`config.mk`:
```
export PLATFORM = asap7
export DESIGN_NAME = hazard_ctrl
export DESIGN_NICKNAME = d
export VERILOG_FILES = /design/src/rtl/hazard_ctrl_pkg.sv /design/src/rtl/atc_stage.sv /design/src/rtl/hazard_ctrl.sv
export SDC_FILE = /design/constraint.sdc
export NUM_CORES = 1
export LEC_CHECK = 0
export BUFFER_PORTS_ARGS = -buffer_cell BUFx4_ASAP7_75t_R
export CORE_MARGIN = 2.5
export CORE_UTILIZATION = 35
export CORNER = BC
export CTS_BUF_LIST = BUFx4_ASAP7_75t_R BUFx8_ASAP7_75t_R
export DETAILED_ROUTE_END_ITERATION = 12
export GPL_TIMING_DRIVEN = 1
export PLACE_DENSITY = 0.6
export SLEW_MARGIN = 20
export SYNTH_ARGS = -nofsm -noshare
export SYNTH_HDL_FRONTEND = slang
export SYNTH_SLANG_ARGS = --single-unit
```
`constraint.sdc`:
```
# times in ps, capacitances in fF
create_clock -name clk -period 254 [get_ports clk]
set_input_delay 38.1 -clock clk [delete_from_list [all_inputs] [get_ports clk]]
set_output_delay 38.1 -clock clk [all_outputs]
set_load 0.5 [all_outputs]
```
`src/rtl/hazard_ctrl_pkg.sv`:
```
// Shared pipeline definitions for the hazard controller: result classes,
// forward select codes, the E/M tracking record and tnew helpers.
package hazard_ctrl_pkg;

   localparam int unsigned AW   = 5;
   localparam int unsigned RESW = 2;
   localparam int unsigned FSW  = 2;
   localparam int unsigned TUW  = 2;

   typedef enum logic [RESW-1:0] {
      RES_NW  = 2'd0,
      RES_ALU = 2'd1,
      RES_DM  = 2'd2,
      RES_PC  = 2'd3
   } res_t;

   typedef enum logic [FSW-1:0] {
      FWD_NONE = 2'd0,
      FWD_EPC8 = 2'd1,
      FWD_M    = 2'd2,
      FWD_W    = 2'd3
   } fwd_t;

   // tuse value meaning "operand not read"; larger than any tnew so it never stalls
   localparam logic [TUW-1:0] TUSE_NONE = 2'd3;

   typedef struct packed {
      logic [AW-1:0] ra1;
      logic [AW-1:0] ra2;
      logic [AW-1:0] wa;
      res_t          res;
      logic          md_start;
   } trk_t;

   function automatic logic [TUW-1:0] tnew_e(input res_t r);
      logic [TUW-1:0] t;
      case (r)
         RES_ALU: t = 2'd1;
         RES_DM:  t = 2'd2;
         default: t = 2'd0;
      endcase
      return t;
   endfunction

   function automatic logic [TUW-1:0] tnew_m(input res_t r);
      return (r == RES_DM) ? 2'd1 : 2'd0;
   endfunction

   // A stage produces register a only for a real, nonzero write to a
   function automatic logic is_producer(input logic [AW-1:0] wa,
                                        input res_t          r,
                                        input logic [AW-1:0] a);
      return (wa == a) && (a != '0) && (r != RES_NW);
   endfunction

endpackage

```
`src/rtl/atc_stage.sv`:
```
// One pipeline tracking register {ra1, ra2, wa, res, md_start}; flush loads a bubble.
module atc_stage
   import hazard_ctrl_pkg::*;
(
   input  logic clk,
   input  logic rst,
   input  logic flush,
   input  trk_t d,
   output trk_t q
);

   always_ff @(posedge clk or posedge rst) begin
      if (rst) begin
         q <= '0;
      end else if (flush) begin
         q <= '0;
      end else begin
         q <= d;
      end
   end

endmodule

```
`src/rtl/hazard_ctrl.sv`:
```
// Pipeline hazard controller: tuse/tnew stall detection, operand forward
// selects for D/E/M, and the mult/div busy counter.
module hazard_ctrl
   import hazard_ctrl_pkg::*;
#(
   parameter int unsigned MULT_CYC = 5,
   parameter int unsigned DIV_CYC  = 10
) (
   input  logic           clk,
   input  logic           rst,
   input  logic [AW-1:0]  ra1D,
   input  logic [AW-1:0]  ra2D,
   input  logic [AW-1:0]  waD,
   input  logic [RESW-1:0] resD,
   input  logic [TUW-1:0] tuse1D,
   input  logic [TUW-1:0] tuse2D,
   input  logic           mdD,
   input  logic           mdStartD,
   input  logic           mdDivD,
   input  logic [AW-1:0]  waW,
   input  logic [RESW-1:0] resW,
   output logic           stall,
   output logic [FSW-1:0] fwdRsD,
   output logic [FSW-1:0] fwdRtD,
   output logic [FSW-1:0] fwdRsE,
   output logic [FSW-1:0] fwdRtE,
   output logic [FSW-1:0] fwdRtM,
   output logic           busy
);

   localparam int unsigned CMAX = (MULT_CYC > DIV_CYC) ? MULT_CYC : DIV_CYC;
   localparam int unsigned CW   = $clog2(CMAX + 1);

   trk_t          d_trk;
   trk_t          e_trk;
   trk_t          m_trk;
   res_t          w_res;
   logic          div_e;
   logic [CW-1:0] cnt;
   logic [CW-1:0] cnt_nxt;
   logic          unused_m;

   assign d_trk = '{ra1: ra1D, ra2: ra2D, wa: waD, res: res_t'(resD), md_start: mdStartD};
   assign w_res = res_t'(resW);

   // M only feeds store-data forwarding, so its ra1 and start flag are dead
   assign unused_m = ^{m_trk.ra1, m_trk.md_start};

   atc_stage u_e (
      .clk   (clk),
      .rst   (rst),
      .flush (stall),
      .d     (d_trk),
      .q     (e_trk)
   );

   atc_stage u_m (
      .clk   (clk),
      .rst   (rst),
      .flush (1'b0),
      .d     (e_trk),
      .q     (m_trk)
   );

   // Only the nearest producer decides; a nearer stage shadows older ones
   function automatic logic op_stall(input logic [AW-1:0]  a,
                                     input logic [TUW-1:0] tuse,
                                     input logic [AW-1:0]  e_wa,
                                     input res_t           e_res,
                                     input logic [AW-1:0]  m_wa,
                                     input res_t           m_res);
      logic s;
      s = 1'b0;
      if (is_producer(e_wa, e_res, a)) begin
         s = (tuse < tnew_e(e_res));
      end else if (is_producer(m_wa, m_res, a)) begin
         s = (tuse < tnew_m(m_res));
      end
      return s;
   endfunction

   function automatic fwd_t fwd_to_d(input logic [AW-1:0] a,
                                     input logic [AW-1:0] e_wa,
                                     input res_t          e_res,
                                     input logic [AW-1:0] m_wa,
                                     input res_t          m_res,
                                     input logic [AW-1:0] w_wa,
                                     input res_t          w_r);
      fwd_t f;
      f = FWD_NONE;
      if (is_producer(e_wa, e_res, a)) begin
         f = (e_res == RES_PC) ? FWD_EPC8 : FWD_NONE;
      end else if (is_producer(m_wa, m_res, a)) begin
         f = (tnew_m(m_res) == '0) ? FWD_M : FWD_NONE;
      end else if (is_producer(w_wa, w_r, a)) begin
         f = FWD_W;
      end
      return f;
   endfunction

   function automatic fwd_t fwd_to_e(input logic [AW-1:0] a,
                                     input logic [AW-1:0] m_wa,
                                     input res_t          m_res,
                                     input logic [AW-1:0] w_wa,
                                     input res_t          w_r);
      fwd_t f;
      f = FWD_NONE;
      if (is_producer(m_wa, m_res, a)) begin
         f = (tnew_m(m_res) == '0) ? FWD_M : FWD_NONE;
      end else if (is_producer(w_wa, w_r, a)) begin
         f = FWD_W;
      end
      return f;
   endfunction

   function automatic fwd_t fwd_to_m(input logic [AW-1:0] a,
                                     input logic [AW-1:0] w_wa,
                                     input res_t          w_r);
      return is_producer(w_wa, w_r, a) ? FWD_W : FWD_NONE;
   endfunction

   // Stall and forward selects; all held at zero during reset
   always_comb begin
      stall  = 1'b0;
      fwdRsD = FSW'(FWD_NONE);
      fwdRtD = FSW'(FWD_NONE);
      fwdRsE = FSW'(FWD_NONE);
      fwdRtE = FSW'(FWD_NONE);
      fwdRtM = FSW'(FWD_NONE);
      if (!rst) begin
         stall  = op_stall(ra1D, tuse1D, e_trk.wa, e_trk.res, m_trk.wa, m_trk.res)
                | op_stall(ra2D, tuse2D, e_trk.wa, e_trk.res, m_trk.wa, m_trk.res)
                | (mdD & (busy | e_trk.md_start));
         fwdRsD = FSW'(fwd_to_d(ra1D, e_trk.wa, e_trk.res, m_trk.wa, m_trk.res, waW, w_res));
         fwdRtD = FSW'(fwd_to_d(ra2D, e_trk.wa, e_trk.res, m_trk.wa, m_trk.res, waW, w_res));
         fwdRsE = FSW'(fwd_to_e(e_trk.ra1, m_trk.wa, m_trk.res, waW, w_res));
         fwdRtE = FSW'(fwd_to_e(e_trk.ra2, m_trk.wa, m_trk.res, waW, w_res));
         fwdRtM = FSW'(fwd_to_m(m_trk.ra2, waW, w_res));
      end
   end

   // Start in E loads the counter at the end of its E cycle; a start while busy is dropped
   always_comb begin
      cnt_nxt = cnt;
      if (e_trk.md_start && !busy) begin
         cnt_nxt = div_e ? CW'(DIV_CYC) : CW'(MULT_CYC);
      end else if (cnt != '0) begin
         cnt_nxt = cnt - CW'(1);
      end
   end

   always_ff @(posedge clk or posedge rst) begin
      if (rst) begin
         cnt   <= '0;
         busy  <= 1'b0;
         div_e <= 1'b0;
      end else begin
         cnt   <= cnt_nxt;
         busy  <= (cnt_nxt != '0);
         div_e <= mdDivD & ~stall;
      end
   end

endmodule

```
==> reports/metrics.cfg, run 1 <==
[layout]
final_net_count=385
final_cell_mix=BUFx4_ASAP7_75t_R, XOR2x2_ASAP7_75t_R, DFFASRHQNx1_ASAP7_75t_R, TIEHIx1_ASAP7_75t_R, OA21x2_ASAP7_75t_R
final_core_util_pct=45.6
nFillCells=560
layout.cells.most_common=BUFx4_ASAP7_75t_R
post-route-cell-area_um2=49.0
antennaDiodeCount=0
layoutNonFillerInstCount=429
drive_gt1_share_pct=50.4
area_growth_pct=25.5

[floorplan]
num_io_pins=45
die_height_um=15.6
num_rows=38
die_w_um=15.6
initial_utilization_pct=36.4
coreArea_um2=107
dieArea_um2=242

[status]
outcome=finished, violations left
failed_checks=setup timing

[routing]
m2Wirelength_um=347
via_count=2892
remaining_drc_errors=0
routed_wirelength_um=918
drt_first_iter_violations=63
detailedRoute.firstPassIterationCount=2
postRouteAntennaNets=0
dr_wl_m3_um=415
drt-vias-per-instance=6.74
wire_per_inst_um=2.14
m4RoutedLength_um=109

[clock_network]
tritoncts=done
clock_sink_count=36
htree_num_levels=2
tritoncts.num_buffers=5
clkTransAtPathRegs_ps=19
clock_insertion_delay_at_the_later_pin_of_the_skew_report_ps=43
clock_tree.root_cell=BUFx4_ASAP7_75t_R
clock_path_buffers=2
cts_hold_buffers=0

[place]
gp_congestion=0.532
hpwl_um=712
placed_area_um2=46.6
placed_cells_incl_taps=406
io_buffer_count=44

[synthesis]
synth_sequential_area_ratio_pct=34.9
synth_xor_area_share_pct=21.8
synth.area.top_cells=DFFASRHQNx1_ASAP7_75t_R, XOR2x2_ASAP7_75t_R, OA21x2_ASAP7_75t_R
synth_comb_area_leader=XOR/XNOR gates
netlist.top_cell.by_area=DFFASRHQNx1_ASAP7_75t_R
syn-cell-area_um2=39.1
netlist.area_leader.share_pct=34.9
post_synth.cell_area_avg_um2=0.151
postSynthRegisterBits=36
synth_simple_gate_area_share_pct=18.3
post_synth_fa_ha_maj_area_fraction_pct=0
count_of_cell_types_in_the_netlist=36
fraction_of_the_mapped_netlist_area_in_compound_gates_pct=19.5
synthCells=258
synthesis.yosys.warnings=1

[sta]
whs_ps=11.0
timing.final.crit_period_ps=269
max_slew.worst_pin.slew_ps=91.1
maxClockFrequency_mhz=3720
finalWorstSetupSlack_ps=-15.0
max-slew-margin-rel_pct=71.5
timing.clock.skew_ps=3.17
fin_crit_sh_pct=106
final_count_of_hold_timing_violations=0
final-setup-viol-count=8
grt_setup_unrepaired=yes
drv_slew=0

[pwr]
vdd.ir_drop.worst_v=0.00421
power_leakage_nw=28.4
finalPower_w=0.000754
power_density_nw_per_um2=15400

[min_path]
worst_hold_path_startpoint=resD[0]
min_path_cells=2
hold-path-endpoint=u_e.q[1]
hold_class=in2reg

[setup_path]
crit_start_category=flip-flop
timing.critical_path.fanout_max=4
reg2reg_depth=7
reg2reg_from=u_m.q[4]
timing_worst_setup_path_type=reg2out
register_to_register_path_setup_slack_ps=20
cp.arrival_ps=231
r2r_end=u_e.q[14]
startpoint=u_m.q[6]
worst_setup_path_end_kind=primary output
required_ps=216

[global_routing]
grt_first_pass_wirelength_um=1410
first_global_vias=2618
globalRoute.totalOverflow=0
grt_max_degree=36
grt.total_usage_pct=4.55

[job]
drv.max_cap_violation_count=0

-- state kept, by name (all words and copies together) (netlist names) --
register / flops
u_e.q: 18
div_e: 1
cnt: 4
busy: 1
u_m.q: 12
-- per-layer routing --
metal | up-vias | GRT usage [%] | share of wire (%)
M7 | - | 0 | 0
M1 | 1074 | - | -
M2 | 1615 | 9.97 | 38
M5 | 0 | 1.88 | 5.0
M6 | 0 | 0 | 0
M4 | 23 | 2.04 | 12
M3 | 180 | 8.38 | 45
-- per-stage QoR --
step,setup WS (ps),TNS (ps)
floorplan,22.9,0
global placement,5.60,0
detailed placement,5.07,0
CTS,-17.7,-89.1
global route,-20.3,-132
finish,-15.0,-75.6
-- worst max-delay path: stages, from the launching register on --
cell	delay [ps]
DFFASRHQNx1_ASAP7_75t_R	57
XOR2x2_ASAP7_75t_R	30
AND4x1_ASAP7_75t_R	29
AND2x2_ASAP7_75t_R	17
AO33x2_ASAP7_75t_R	23
OA31x2_ASAP7_75t_R	20
BUFx6f_ASAP7_75t_R	12
-- cell families (layout without fill, tap and decap cells) --
group / count (synthesis) / count (layout)
and+or+nand+nor: 70 / 70
xor gates and xnor gates: 53 / 53
other: 1 / 36
AOI/OAI and AO/OA: 64 / 64
DFF: 36 / 36
buffers and inverters: 34 / 94
-- power breakdown --
part	total [W]	internal (W)	switching [W]
sequential	0.000280	0.000232	0.0000481
combinational	0.000336	0.000203	0.000133
clock	0.000137	0.0000550	0.0000823
-- worst max-delay path by stage --
stage / cells past startpoint / to
final: 6 / stall
after floorplan: 5 / fwdRsE[1]
after CTS: 6 / stall
after detailed placement: 7 / stall
after global placement: 7 / stall
after global routing: 6 / stall
-- timing repair --
| item | CTS | global route |
|---|---|---|
| setup buffers | 14 | 1 |
| pin swaps | 18 | 7 |
| setup endpoints to repair | 8 | 9 |
| resized for setup | 12 | 2 |
-- cells in the mapped netlist (all sizes together) --
library cell / instances
AO211: 1
XNOR2: 14
BUF: 13
NAND2: 12
OR4: 5
AND5: 2
AND3: 9
AND4: 8
OA21: 23
AOI21: 3
OR3: 8
NAND3: 4
OA33: 1
AND2: 6
AOI22: 1
NOR3: 5
DFFASRHQN: 36
OR2: 5
AO33: 1
AO221: 1
TIEHI: 1
OA211: 1
AO21: 6
XOR2: 39
OR5: 3
INV: 21
OAI21: 3
AO32: 19
OA31: 1
NOR2: 3
AOI211: 3
-- area by class of cell --
type,count,area [um^2],area share (%)
clock buffer,5,0.510,1.04
clock inverter,3,0.262,0.535
inverter,21,0.919,1.87
multi-input combinational,187,23.3,47.5
sequential,36,13.6,27.8
tap,76,2.22,4.52
tie,36,1.57,3.21
timing repair buffer,65,6.60,13.5
Note: power is estimated with default switching activity, not from simulation.
==> run 2: changes to the inputs <==
PLACE_DENSITY = 0.62   (was 0.6)
clock period = 240 ps   (was 254 ps; I/O delays follow)
==> reports/metrics.cfg, run 2 (same netlist as run 1, synthesis figures left out) <==
[status]
outcome=finished, violations left
failed_checks=setup timing

[layout]
most_flop_heavy_register=u_e.q
layout.cells.most_common=BUFx4_ASAP7_75t_R
antennaDiodeCount=0
largestRegisters=u_e.q (18), u_m.q (12), cnt (4)
post-route-cell-area_um2=49.8
final_cell_mix=BUFx4_ASAP7_75t_R, XOR2x2_ASAP7_75t_R, DFFASRHQNx1_ASAP7_75t_R, TIEHIx1_ASAP7_75t_R, BUFx3_ASAP7_75t_R
area_growth_pct=27.5
drive_gt1_share_pct=51.5
largest_reg_flops=18
nFillCells=572
final_net_count=395

[global_routing]
globalRoutem2Util_pct=9.69
groute.layer.m4.usage_pct=1.75
grt_max_degree=35
first_global_vias=2612
globalRoute.totalOverflow=0
grt_first_pass_wirelength_um=1400
m3_usage_pct=8.41
grt.total_usage_pct=4.47
gr-max-usage-layer=M2

[clock_network]
tritoncts=done
htree_num_levels=2
clkTransAtPathRegs_ps=18
clock_tree.root_cell=BUFx4_ASAP7_75t_R
clock_insertion_delay_at_the_later_pin_of_the_skew_report_ps=42
clock_path_buffers=2
cts_hold_buffers=0
clock_sink_count=36
tritoncts.num_buffers=5

[sta]
fin_crit_sh_pct=111
max-slew-margin-rel_pct=72.5
timing.final.crit_period_ps=267
final-setup-viol-count=9
max_slew.worst_pin.slew_ps=88.1
maxClockFrequency_mhz=3750
final_count_of_hold_timing_violations=0
finalWorstSetupSlack_ps=-26.9
grt_setup_unrepaired=yes
timing.clock.skew_ps=2.73
drv_slew=0
setup-tns-final_ps=-175

[setup_path]
worst_setup_path_end_kind=primary output
reg2reg_depth=9
timing_worst_setup_path_type=reg2out
critical-path-slowest-cell=DFFASRHQNx1_ASAP7_75t_R
critPathCapture=fwdRtD[0]
r2r_end=u_e.q[10]
cp_num_buf_inv=2
cp_cell_sequence=XOR2x2 > AND4x1 > NAND3x1 > BUFx3 > OR3x1 > AOI21x1 > BUFx4f
cp.arrival_ps=231
crit_start_category=flip-flop
required_ps=204
largest_incremental_delay_on_the_critical_path_ps=54
reg2reg_from=u_m.q[7]
register_to_register_path_setup_slack_ps=7
startpoint=u_e.q[7]
timing.critical_path.fanout_max=5
cpLargestDelayFamily=simple AND/OR/NAND/NOR gates
critical_path_depth=7

[routing]
wire_per_inst_um=2.04
m2Wirelength_um=349
postRouteAntennaNets=0
drt_first_iter_violations=53
routed_wirelength_um=897
drt-vias-per-instance=6.55
detailedRoute.firstPassIterationCount=4
dr_wl_m3_um=410
remaining_drc_errors=0
m4RoutedLength_um=86
via_count=2877

[floorplan]
initial_utilization_pct=36.4
num_rows=38
num_io_pins=45
die_w_um=15.6
dieArea_um2=242
coreArea_um2=107
die_height_um=15.6

[job]
drv.max_cap_violation_count=0

[pwr]
net_switching_power_figure_w=0.000274
power_leakage_nw=29.0
swShare_pct=34.4
p_seq_share_pct=36.9
cell_internal_pwr_w=0.000524
p_comb_share_pct=45.8
power_density_nw_per_um2=16000
vdd.ir_drop.worst_v=0.00504
pwr-share-clk_pct=17.2

[place]
hpwl_um=717
io_buffer_count=44
gp_congestion=0.539
placed_area_um2=47.7

[min_path]
hold_class=in2reg

## run 2: worst min-delay path by stage
stage / cells after the start / from / to / slack (ps)
floorplan: 1 / mdDivD / div_e / 38
global placement: 1 / u_e.q[1] / u_m.q[1] / 43
detailed placement: 1 / u_e.q[6] / u_m.q[6] / 44
CTS: 2 / waD[2] / u_e.q[5] / 9
global route: 2 / waD[1] / u_e.q[4] / 7
finish: 2 / mdDivD / div_e / 10
## run 2: final cells by class
class	count	area [um^2]	area share, %
clock buffers	5	0.510	1.02
clock inverters	3	0.219	0.439
inverters	21	0.919	1.84
multi-input cells	187	23.3	46.7
flip-flops and latches	36	13.6	27.4
well taps	76	2.22	4.45
tie cells	36	1.57	3.16
repair buffers	75	7.48	15.0
## run 2: through the flow
step           cells  utilization (%)  worst slack (ps)  total power, W  hold slack, ps
6_report         439             46.4             -26.9        0.000798            9.93
5_1_grt          439             46.4             -34.6        0.000827            7.45
4_1_cts          436             46.1             -30.1        0.000795            8.66
3_5_place_dp     418             44.4              3.12        0.000645            43.6
3_3_place_gp     418             44.4              3.13        0.000642            43.0
2_1_floorplan    293                -              13.1        0.000575            37.6
## run 2: repair_timing
item,in CTS,in global routing
pin swaps,27,13
setup endpoints to repair,9,9
cloned,0,0
gates resized for setup,13,1
setup buffers,10,3
## run 2: power by group through the flow
stage / sequential [W] / clock [W] / combinational [W]
2_1_floorplan: 0.000295 / 0 / 0.000280
3_3_place_gp: 0.000301 / 0 / 0.000341
3_5_place_dp: 0.000302 / 0 / 0.000343
4_1_cts: 0.000295 / 0.000141 / 0.000360
5_1_grt: 0.000298 / 0.000147 / 0.000381
6_report: 0.000295 / 0.000137 / 0.000366
## run 2: routing by layer
metal	share of wire, %	vias to the layer above
M1	-	1094
M2	39	1597
M3	46	157
M4	9.6	29
M5	5.6	0
M6	0	0
M7	0	-
